--- config.mk ---
export PLATFORM = asap7
export DESIGN_NAME = display_scan_ctrl_flat
export DESIGN_NICKNAME = d
export VERILOG_FILES = /design/src/rtl/display_scan_ctrl_if.sv /design/src/rtl/display_scan_ctrl.sv /design/src/flat_wrapper.sv
export SDC_FILE = /design/constraint.sdc
export NUM_CORES = 1
export LEC_CHECK = 0
export ABC_AREA = 1
export BUFFER_PORTS_ARGS = -buffer_cell BUFx2_ASAP7_75t_R
export CAP_MARGIN = 30
export CELL_PAD_IN_SITES_DETAIL_PLACEMENT = 1
export CELL_PAD_IN_SITES_GLOBAL_PLACEMENT = 1
export CORE_UTILIZATION = 42
export CORNER = BC
export DETAILED_ROUTE_END_ITERATION = 8
export GPL_ROUTABILITY_DRIVEN = 0
export MAX_ROUTING_LAYER = M5
export PLACE_DENSITY = 0.86
export SYNTH_ARGS = -nofsm -noshare
export SYNTH_HDL_FRONTEND = slang
export SYNTH_SLANG_ARGS = --single-unit
--- constraint.sdc ---
# times in ps, capacitances in fF
create_clock -name clk -period 200 [get_ports clk]
set_clock_uncertainty 20 [all_clocks]
set_input_delay 30 -clock clk [delete_from_list [all_inputs] [get_ports clk]]
set_output_delay 30 -clock clk [all_outputs]
set_load 2 [all_outputs]
--- src/rtl/display_scan_ctrl_if.sv ---
// Write port of the display scan controller: valid/ready handshake carrying the
// 32-bit value shown on the eight seven-segment digits.
interface display_scan_ctrl_if;
    logic        wr_valid;
    logic [31:0] wr_data;
    logic        wr_ready;

    modport master (output wr_valid, output wr_data, input wr_ready);
    modport slave  (input wr_valid, input wr_data, output wr_ready);
endinterface

--- src/rtl/display_scan_ctrl.sv ---
// Time-multiplexed scan controller for the 8-digit seven-segment display.
// Optional macro LEADING_ZERO_BLANK_EN blanks leading zero digits (digit 0 always lit).
module display_scan_ctrl #(
    parameter int SCAN_DIV   = 100000,
    parameter int NUM_DIGITS = 8
) (
    input  logic                      clk,
    input  logic                      rst_n,
    input  logic                      en,
    display_scan_ctrl_if.slave        wr,
    output logic [2:0]                num,
    output logic [31:0]               dig,
    output logic [7:0]                an,
    output logic                      frame_done
);

    localparam int PW = $clog2(SCAN_DIV);

    logic [PW-1:0] presc;
    logic          pend_valid;
    logic [31:0]   pend_data;
    logic          tick;
    logic          wrap;
    logic          accept;
    logic          commit;
    logic [2:0]    num_next;
    logic [7:0]    an_next;

`ifdef LEADING_ZERO_BLANK_EN
    // A digit above 0 stays dark when it and every higher scanned nibble are zero.
    function automatic logic [7:0] an_decode(input logic [2:0] idx, input logic [31:0] val);
        logic [7:0] r;
        logic       upper;
        r     = '1;
        upper = 1'b0;
        for (int k = 0; k < 8; k++) begin
            if (k < NUM_DIGITS && int'(idx) == k) r[k] = 1'b0;
        end
        for (int j = 0; j < 8; j++) begin
            if (j < NUM_DIGITS && j >= int'(idx)) upper = upper | (|val[4*j +: 4]);
        end
        if (idx != 3'd0 && !upper) r = '1;
        return r;
    endfunction
`else
    function automatic logic [7:0] an_decode(input logic [2:0] idx);
        logic [7:0] r;
        r = '1;
        for (int k = 0; k < 8; k++) begin
            if (k < NUM_DIGITS && int'(idx) == k) r[k] = 1'b0;
        end
        return r;
    endfunction
`endif

    always_comb begin
        tick     = en && (presc == PW'(SCAN_DIV - 1));
        wrap     = tick && (num == 3'(NUM_DIGITS - 1));
        num_next = num;
        if (tick) num_next = wrap ? 3'd0 : num + 3'd1;
        accept   = wr.wr_valid && !pend_valid;
        commit   = pend_valid && (wrap || !en);
`ifdef LEADING_ZERO_BLANK_EN
        // Decode against the value that will be visible next cycle so a commit never flashes.
        an_next  = an_decode(num_next, commit ? pend_data : dig);
`else
        an_next  = an_decode(num_next);
`endif
    end

    assign wr.wr_ready = ~pend_valid;

    always_ff @(posedge clk or negedge rst_n) begin
        if (!rst_n) begin
            presc      <= '0;
            num        <= 3'd0;
            an         <= 8'hFF;
            frame_done <= 1'b0;
            dig        <= 32'h0;
            pend_valid <= 1'b0;
            pend_data  <= 32'h0;
        end else begin
            if (!en) begin
                presc      <= '0;
                num        <= 3'd0;
                an         <= 8'hFF;
                frame_done <= 1'b0;
            end else begin
                presc      <= tick ? '0 : presc + PW'(1);
                num        <= num_next;
                an         <= an_next;
                frame_done <= wrap;
            end
            // Commit and accept are exclusive: accept needs an empty buffer, commit a full one.
            if (commit) begin
                dig        <= pend_data;
                pend_valid <= 1'b0;
            end else if (accept) begin
                pend_data  <= wr.wr_data;
                pend_valid <= 1'b1;
            end
        end
    end

endmodule

--- src/flat_wrapper.sv ---
// flat-port wrapper written by rule: the top's interface ports become plain ports
module display_scan_ctrl_flat 
#(
    parameter int SCAN_DIV   = 100000,
    parameter int NUM_DIGITS = 8
)
  (clk, rst_n, en, num, dig, an, frame_done, wr_wr_valid, wr_wr_data, wr_wr_ready);
  display_scan_ctrl_if wr_i ();
  input  logic clk;
  input  logic rst_n;
  input  logic en;
  output logic [2:0] num;
  output logic [31:0] dig;
  output logic [7:0] an;
  output logic frame_done;
  input wire logic [$bits(wr_i.wr_valid)-1:0] wr_wr_valid;
  input wire logic [$bits(wr_i.wr_data)-1:0] wr_wr_data;
  output wire logic [$bits(wr_i.wr_ready)-1:0] wr_wr_ready;
  assign wr_i.wr_valid = wr_wr_valid;
  assign wr_i.wr_data = wr_wr_data;
  assign wr_wr_ready = wr_i.wr_ready;
  display_scan_ctrl #(.SCAN_DIV(SCAN_DIV), .NUM_DIGITS(NUM_DIGITS)) u_core (.clk(clk), .rst_n(rst_n), .en(en), .wr(wr_i), .num(num), .dig(dig), .an(an), .frame_done(frame_done));
endmodule
==> results of run 1 <==
==> flip-flops by register name, summed over array words and instances, names as in the netlist <==
name and count:
u_core.an 8, u_core.dig 32, u_core.frame_done 1, u_core.num 3
u_core.pend_data 32, u_core.pend_valid 1, u_core.presc 17
==> report_power, final <==
group	switching (mW)	total, mW	internal (mW)
Sequential	0.0703	0.797	0.727
Clock	0.267	0.430	0.162
Combinational	0.441	0.772	0.331
==> synthesized netlist by cell type (2+ instances only) <==
cell type / number / area [um^2]
BUFx3: 4 / 0.3499
AOI21x1: 6 / 0.6998
AND3x1: 12 / 1.050
BUFx12f: 2 / 0.5249
NAND2x2: 28 / 4.082
AND4x1: 2 / 0.2041
AO21x1: 37 / 3.237
NAND2x1: 43 / 3.762
NAND3x1: 40 / 6.415
BUFx2: 15 / 1.094
NOR2x2: 3 / 0.4374
NOR3x1: 5 / 0.8019
INVx2: 3 / 0.1750
OR4x1: 2 / 0.2041
AND2x2: 11 / 0.9623
NOR2x1: 60 / 5.249
DFFASRHQNx1: 94 / 35.63
XOR2x2: 2 / 0.3208
OAI21x1: 39 / 4.549
INVx1: 94 / 4.112
BUFx6f: 6 / 0.8748
==> critical path: stages, from the launching register on <==
cell and delay [ps]:
DFFASRHQNx1 59, NAND2x2 18, NOR2x1 12, NAND2x1 13
NOR3x1 13, AOI21x1 21, BUFx4f 26, OAI21x1 13
NAND2x2 12
==> worst paths after layout <==
check / end / cells after the start
min in group clk: u_core.pend_data[3] / 5
worst max register to register: u_core.dig[25] / 8
worst min register to register: u_core.dig[3] / 3
worst max-delay path: u_core.dig[25] / 8
worst min-delay path: u_core.pend_data[15] / 4
max in group asynchronous: u_core.an[0] / 4
==> layout make-up <==
cell class                 count  area, um^2
tie                           94       4.112
multi-input combinational    294       34.16
fill                        1272       71.24
timing repair buffer         269       22.09
inverter                      98       4.491
sequential                    94       35.63
tap                           98       2.858
clock buffer                  10       1.152
clock inverter                 6      0.7290
==> cells by family after synthesis <==
kind of cell,share of synthesized area (%)
simple gates,31.21
buf+inv,9.700
flops,47.23
compound gates,11.38
xor+xnor,0.4251
other cells,0.05797
==> cell usage in the layout, fill, tap and decap left out, types with 2 or more instances in the layout <==
master,n
AND3x1,11
BUFx3,77
DFFASRHQNx1,94
NAND3x1,37
INVx3,5
TIEHIx1,94
NOR2x2,12
AND2x2,8
XOR2x2,2
INVx1,88
NAND2x1,35
BUFx4f,2
AND4x1,2
BUFx6f,8
AO21x1,37
NOR2x1,51
NOR3x1,4
BUFx2,179
OAI21x1,39
NAND3x2,3
BUFx4,9
INVx2,7
INVx4,2
NAND2x2,36
OR4x1,2
AOI21x1,6
AND2x4,3
==> per-layer routing <==
| layer | vias to the layer above | routed length, um | track usage [%] |
|---|---|---|---|
| M6 | 0 | 0 | - |
| M2 | 3230 | 655 | 19.59 |
| M1 | 2165 | - | - |
| M3 | 275 | 1113 | 22.09 |
| M7 | - | 0 | - |
| M4 | 59 | 109 | 1.565 |
| M5 | 0 | 61 | 2.982 |
==> stage by stage <==
step	utilization, %	hold WS [ps]	cell area (um^2)	power [mW]	instances
2_1_floorplan	-	-15.79	79.61	1.301	608
3_3_place_gp	52.00	21.90	91.77	1.451	824
3_5_place_dp	52.00	22.11	91.77	1.466	824
4_1_cts	57.95	3.842	102.3	1.963	948
5_1_grt	59.63	0.6876	105.2	2.059	963
6_report	59.63	1.658	105.2	1.998	963
==> repair_timing <==
action | CTS | global route
setup endpoints to repair | 57 | 63
hold endpoints to repair | 54 | 0
resized for setup | 14 | 28
pin swaps | 11 | 24
setup buffers | 8 | 16
hold buffers | 100 | 0
==> results.ini, run 1 <==
[status]
outcome=complete, but fails checks
violations=negative setup slack

[floorplan]
start_util_pct=42.76
core-area_um2=176.5
die_w_um=15.40
row_count=49
die_h_um=15.40
die_area_um2=237.3
ios=81

[sta]
rsz0062_at_grt=yes
slew_viol_final=0
layout_setup_ws_ps=-26.03
final.period_utilization_pct=113.0
tns_ps=-1076
tightest_slew_ps=87.99
setup_viol=58
maxSlewHeadroom_pct=72.50
max_freq_mhz=4424
timing_hold_violations_final=0
finalCriticalPeriod_ps=226.0

[final_layout]
final_layout_size_suffix_gt1_share_pct=42.08
diodes=0
area_growth_pct=39.46
nets=896

[worst_setup_path]
crit_fanout=10
crit_type=reg -> reg
end_kind=flip-flop
worst_ep_arrival_time_ps=242
worstPathRequired_ps=215
r2r-start=u_core.presc[12]
reg2reg_slack_ps=-26
start_kind=flip-flop
crit_start=u_core.presc[12]

[clocking]
htree_num_levels=3
insertion_delay_ps=50
root_buffer=BUFx4
clkTransAtPathRegs_ps=23
cts_num_sinks=94
clock_tree.buffer_depth=2
numCtsBuffers=9
cts_tree=built

[synthesis]
ys_types=28
synth_flop_cell=DFFASRHQNx1
async_flop_share_pct=100.0
synthCells=515
yosysSeqAreaShare_pct=47.23
synth_seq_cells=94
ys_warn_count=1
synth_area_um2=75.45
syn_avg_cell_area_um2=0.1465

[flow_run]
max_cap_viol_count=0

[grt]
grt_pass1_wl_mm=2.941
grt_pass1_vias=5796
grt_max_degree=63
grt_remaining_overflow=0
grt.total_usage_pct=12.48

[routing]
drtAntennaViolNets=0
drt-wirelength-per-cell_um=2.015
drt-total-wl_mm=1.940
vias_per_cell=5.949
drt_first_pass_iters=4
vias=5729
drc_errors=0
dr.first_iter.drc_count=108

[power_and_ir_drop]
vdd_ir_drop_max_uv=6570
p_leak_nw=56.76
powerDensity_nw_per_um2=18990

[place]
hpwl_mm=1.198
pre_cts_ws_ps=-21.68
placement.io_buffers=80

[worst_hold_path]
hold_path.class=in -> async

Power figures use the tool's default switching activity.
==> run 2, diff against run 1 <==
CTS_CLUSTER_DIAMETER = 30   (was not set)
PLACE_DENSITY = not set   (was 0.86)
PLACE_DENSITY_LB_ADDON = 0.1   (was not set)
==> run 2 against run 1 <==
Net effect: the flow still finishes with violations (negative setup slack); combinational power decreased by 2%; total power decreased by 0.56%; sequential share of layout area decreased by 0.20 points; die area unchanged; critical path depth increased by 2; worst setup slack improved by 7.7 ps; final cell count decreased by 0.21%.
==> results.ini, run 2 (same netlist as run 1, synthesis figures left out) <==
[worst_setup_path]
critPathSlowestCell=DFFASRHQNx1
start_kind=flip-flop
crit_buf_inv=3  ; +2
crit_path_cell_trace=NOR2x2 > NAND2x2 > BUFx3 > NOR2x2 > NAND3x1 > OAI21x1 > BUFx6f > BUFx6f > NAND3x1 > NAND2x2
end_kind=flip-flop
crit_type=reg -> reg
crit_fanout=7  ; -3
reg2reg_slack_ps=-18  ; +8 ps
slowest_delay_ps=52  ; -8 ps
worstPathRequired_ps=216  ; about the same
crit_family=simple AND/OR/NAND/NOR gates
worst_ep_arrival_time_ps=234  ; -7 ps

[routing]
dr.first_iter.drc_count=72  ; -33%
vias_per_cell=5.637  ; -5.2%
drt_first_pass_iters=4  ; unchanged
drc_errors=0  ; unchanged
drt-wirelength-per-cell_um=1.653  ; -18%
drtAntennaViolNets=0  ; unchanged
drt-total-wl_mm=1.589  ; -18%
vias=5417  ; -5.4%

[power_and_ir_drop]
p_leak_nw=57.52  ; +1.3%
powerDensity_nw_per_um2=18770  ; -1.1%
vdd_ir_drop_max_uv=5310  ; -19%

[sta]
setup_viol=55  ; -5.2%
slew_viol_final=0  ; unchanged
layout_setup_ws_ps=-18.31  ; +7.722 ps
maxSlewHeadroom_pct=78.74  ; +6.2 points
final.period_utilization_pct=109.2  ; -3.9 points
rsz0062_at_grt=yes
timing_hold_violations_final=0  ; unchanged
finalCriticalPeriod_ps=218.3  ; -7.722 ps
holdWs_ps=6.217  ; +4.559 ps
max_freq_mhz=4581  ; +3.5%
tightest_slew_ps=68.05  ; -19.94 ps

[place]
hpwl_mm=1.096  ; -8.5%
pre_cts_ws_ps=-19.71  ; +1.973 ps
dp.cells=821  ; -0.36%
place_area_um2=91.64  ; -0.14%
placement.io_buffers=80  ; unchanged

[final_layout]
final_cells=961  ; -0.21%
final_util_pct=59.99  ; +0.36 points
final_cell_mix=181 x BUFx2, 94 x DFFASRHQNx1, 94 x TIEHIx1, 88 x INVx1, 60 x BUFx3
nets=894  ; -0.22%
final_area_um2=105.9  ; +0.60%
diodes=0  ; unchanged
final_common_cell=BUFx2
reg_top3=u_core.dig x32, u_core.pend_data x32, u_core.presc x17
area_growth_pct=40.29
final_layout_size_suffix_gt1_share_pct=41.37  ; -0.71 points

[grt]
grt.total_usage_pct=11.09  ; -1.4 points
grt_max_degree=40  ; -37%
grt_pass1_vias=5644  ; -2.6%
grt_pass1_wl_mm=2.662  ; -9.5%
grt_remaining_overflow=0  ; unchanged

[clocking]
clock_tree.buffer_depth=2  ; unchanged
cts_tree=built
numCtsBuffers=9  ; unchanged
root_buffer=BUFx4
insertion_delay_ps=49  ; about the same
cts_num_sinks=94  ; unchanged
clkTransAtPathRegs_ps=21  ; about the same
htree_num_levels=3  ; unchanged

[floorplan]
die_w_um=15.40  ; unchanged
die_area_um2=237.3  ; unchanged
start_util_pct=42.76  ; unchanged
ios=81  ; unchanged
row_count=49  ; unchanged
core-area_um2=176.5  ; unchanged
die_h_um=15.40  ; unchanged

[status]
outcome=complete, but fails checks
violations=negative setup slack

[worst_hold_path]
hold_path.class=in -> reg

[flow_run]
max_cap_viol_count=0  ; unchanged

-- run 2: cell types whose count changed in the layout (fill, tap and decap cells not counted), moves of 3 or more --
cell / previous run / this run
BUFx3: 77 / 60
BUFx6f: 8 / 19
BUFx12f: 1 / 7
NOR2x1: 51 / 54
NOR2x2: 12 / 9
-- run 2: power by group --
group | switching [mW] | internal [mW]
combinational | 0.423 | 0.332
sequential | 0.0631 | 0.727
clock | 0.248 | 0.194
-- run 2: what timing repair did --
| item | 4_1_cts | 5_1_grt |
|---|---|---|
| setup buffers | 10 | 7 |
| cloned | 6 | 0 |
| hold endpoints to repair | 134 | 0 |
| pin swaps | 37 | 17 |
| gates resized for setup | 42 | 13 |
| hold buffers | 101 | 0 |
| endpoints found under the setup margin | 57 | 59 |
-- run 2: layout make-up --
cell class	instances	area, um^2
Tie cell	94	4.112
Inverter	98	4.476
Multi-Input combinational cell	294	33.78
Fill cell	1340	70.61
Tap cell	98	2.858
Sequential cell	94	35.63
Clock inverter	4	0.3208
Timing Repair Buffer	267	23.21
Clock buffer	12	1.458
-- run 2: worst paths after layout --
kind / from / endpoint / depth (start not counted)
max in group asynchronous: rst_n / u_core.an[2] / 5
max reg2reg: u_core.presc[1] / u_core.dig[19] / 10
min: en / u_core.presc[13] / 4
min in group asynchronous: rst_n / u_core.pend_data[5] / 5
min reg2reg: u_core.dig[2] / u_core.dig[2] / 3
max: u_core.presc[1] / u_core.dig[19] / 10
-- run 2: per-layer routing --
layer	GRT usage (%)	vias up	wire length [um]
M1	-	2162	-
M2	18.31	3005	617
M3	18.67	187	844
M4	1.858	63	75
M5	2.440	0	51
M6	-	0	0
M7	-	-	0
-- run 2: tightest hold or removal path, cell delays in order --
cell and delay (ps):
BUFx2 10, BUFx2 15, BUFx3 19, AND3x1 15
-- run 2: through the flow --
| stage | total power [mW] | setup TNS, ps |
|---|---|---|
| floorplan | 1.301 | -932.3 |
| global placement | 1.455 | -590.3 |
| detailed placement | 1.465 | -725.5 |
| CTS | 1.991 | -683.8 |
| global route | 2.062 | -1175 |
| finish | 1.987 | -769.5 |
==> run 3, diff against run 2 <==
==> constraint.sdc (replaced) <==
# times in ps, capacitances in fF
create_clock -name clk -period 200 [get_ports clk]
set_clock_uncertainty 20 [all_clocks]
set_input_delay 0 -clock clk [delete_from_list [all_inputs] [get_ports clk]]
set_output_delay 0 -clock clk [all_outputs]
set_load 2 [all_outputs]
==> run 3 against run 2 <==
Net effect: the run still ends with negative setup slack unresolved; first-iteration DRC count up 29%; final area up 3.7%; non-clock buffer count up 82; clock-buffer cell count up 2; die area unchanged; final cell count up 8.5%; sequential share of layout area down 1.2 points; clock power down 0.9%; critical path depth unchanged; flip-flop and latch count unchanged; sequential power about the same.
==> results.ini, run 3 (same netlist as run 1, synthesis figures left out) <==
[final_layout]
diodes=0  ; unchanged
reg_top3=u_core.dig x32, u_core.pend_data x32, u_core.presc x17
nets=976  ; +9.2%
final_area_um2=109.8  ; +3.7%
final_layout_size_suffix_gt1_share_pct=45.82  ; +4.5 points
final_common_cell=BUFx2
final_cell_mix=273 x BUFx2, 94 x DFFASRHQNx1, 94 x TIEHIx1, 90 x INVx1, 62 x BUFx3
fill_cells=1407  ; +5.0%
area_growth_pct=45.53

[routing]
route.m4.wl_um=82  ; +9.3%
vias=5877  ; +8.5%
dr.first_iter.drc_count=93  ; +29%
vias_per_cell=5.635  ; about the same
drt-total-wl_mm=1.884  ; +19%
top_layer_used=M5
drtAntennaViolNets=0  ; unchanged
drt_first_pass_iters=3  ; -1
wl_m2_um=687  ; +11%
drc_errors=0  ; unchanged
routed-wl-m3_mm=1.049  ; +24%
drt-wirelength-per-cell_um=1.806  ; +9.2%

[clocking]
insertion_delay_ps=48  ; about the same
cts_num_sinks=94  ; unchanged
numCtsBuffers=9  ; unchanged
clock_tree.buffer_depth=2  ; unchanged
clkTransAtPathRegs_ps=21  ; about the same
cts_tree=built
htree_num_levels=3  ; unchanged
root_buffer=BUFx4

[power_and_ir_drop]
vdd_ir_drop_max_uv=6460  ; +22%
p_sw_mw=0.7409  ; +0.88%
design_power_total_mw=1.999  ; +0.59%
combPwrFrac_pct=38.5  ; +0.5 points
swShare_pct=37.07  ; +0.11 points
p_leak_nw=57.85  ; +0.57%
internal-power_mw=1.258  ; +0.41%
pwr-share-clk_pct=21.9  ; -0.3 points
p_seq_share_pct=39.6  ; -0.2 points
powerDensity_nw_per_um2=18200  ; -3.0%

[sta]
tns_ps=-834.9  ; -65.37 ps
final.period_utilization_pct=111.9  ; +2.7 points
layout_setup_ws_ps=-23.77  ; -5.459 ps
setup_viol=53  ; -3.6%
rsz0062_at_grt=yes
max_freq_mhz=4469  ; -2.4%
slew_viol_final=0  ; unchanged
timing_hold_violations_final=0  ; unchanged
finalCriticalPeriod_ps=223.8  ; +5.459 ps
maxSlewHeadroom_pct=79.77  ; +1.0 points
tightest_slew_ps=64.72  ; -3.326 ps

[worst_setup_path]
crit_fanout=15  ; +8
r2r-start=u_core.presc[8]
worst_ep_arrival_time_ps=239  ; +5 ps
reg2reg_to=u_core.dig[7]
end_kind=flip-flop
worstPathRequired_ps=215  ; about the same
crit_type=reg -> reg
reg2reg_slack_ps=-24  ; -5 ps
start_kind=flip-flop
r2r_cells=10  ; unchanged

[floorplan]
die_area_um2=237.3  ; unchanged
die_w_um=15.40  ; unchanged
row_count=49  ; unchanged
core-area_um2=176.5  ; unchanged
die_h_um=15.40  ; unchanged
ios=81  ; unchanged
start_util_pct=42.76  ; unchanged

[place]
place_area_um2=91.96  ; +0.35%
hpwl_mm=1.162  ; +6.0%
placement.io_buffers=80  ; unchanged

[flow_run]
max_cap_viol_count=0  ; unchanged

[status]
outcome=complete, but fails checks
violations=negative setup slack

[grt]
grt_max_degree=32  ; -20%
grt.total_usage_pct=12.55  ; +1.5 points
grt_pass1_vias=6061  ; +7.4%
grt_pass1_wl_mm=2.973  ; +12%
grt_remaining_overflow=0  ; unchanged

[worst_hold_path]
hold_path.class=in -> reg
min-delay-start=wr_wr_data[27]
holdPathEnd=u_core.pend_data[27]
hold_depth=7  ; +3

-- run 3: changes by cell type in the layout (fill, tap and decap cells not counted), sizes merged --
cell	before	now
BUF	279	363
INV	102	100
-- run 3: routing by layer --
metal,vias to the layer above,global-route usage [%]
M5,0,2.745
M6,0,-
M7,-,-
M2,3289,20.06
M3,199,22.14
M4,62,1.549
M1,2327,-
-- run 3: worst max-delay path by stage --
stage                    start        endpoint  cells after the start
2_1_floorplan  u_core.presc[0]  u_core.dig[10]                      9
3_3_place_gp   u_core.presc[2]    u_core.an[4]                      9
3_5_place_dp   u_core.presc[2]    u_core.an[4]                      9
4_1_cts        u_core.presc[8]  u_core.dig[26]                     10
5_1_grt        u_core.presc[8]   u_core.dig[7]                     10
6_report       u_core.presc[8]   u_core.dig[7]                     10
-- run 3: stage by stage --
step                setup WS, ps  hold slack, ps  util, %  cells
finish                    -23.77           2.768    62.22   1043
CTS                       -17.65          -23.81    61.22   1024
global route              -28.78          0.1978    62.22   1043
global placement          -15.35          -6.678    52.11    826
floorplan                 -23.23          -45.79        -    608
detailed placement        -20.26          -6.076    52.11    826
-- run 3: cell type report --
class,instances,area [um^2],share of cell area [%]
Multi-Input combinational cell,294,33.24,30.27
Inverter,98,4.447,4.050
Tie cell,94,4.112,3.745
Sequential cell,94,35.63,32.45
Clock inverter,2,0.1750,0.1593
Clock buffer,14,1.589,1.447
Tap cell,98,2.858,2.603
Timing Repair Buffer,349,27.75,25.27
-- run 3: what timing repair did --
item                                    in CTS  in global routing
gates cloned                                 3                  0
endpoints found under the setup margin      55                 57
pin swaps                                   23                 13
hold endpoints to repair                   152                 10
resized for setup                           19                  7
hold buffers                               172                 20
setup buffers                                7                  0
-- run 3: power groups by stage --
| stage | Combinational [mW] | Sequential (mW) | Clock, mW |
|---|---|---|---|
| 2_1_floorplan | 0.498 | 0.803 | 0 |
| 3_3_place_gp | 0.654 | 0.806 | 0 |
| 3_5_place_dp | 0.664 | 0.809 | 0 |
| 4_1_cts | 0.754 | 0.792 | 0.442 |
| 5_1_grt | 0.808 | 0.799 | 0.463 |
| 6_report | 0.769 | 0.792 | 0.438 |
-- run 3: worst max-delay path: stages (launching register included) --
cell,delay (ps)
DFFASRHQNx1,53
BUFx3,18
INVx2,6
NOR2x1,8
NAND2x1,8
NOR2x1,10
NAND3x1,8
OAI21x1,19
BUFx10,25
NAND3x1,14
NAND2x2,12
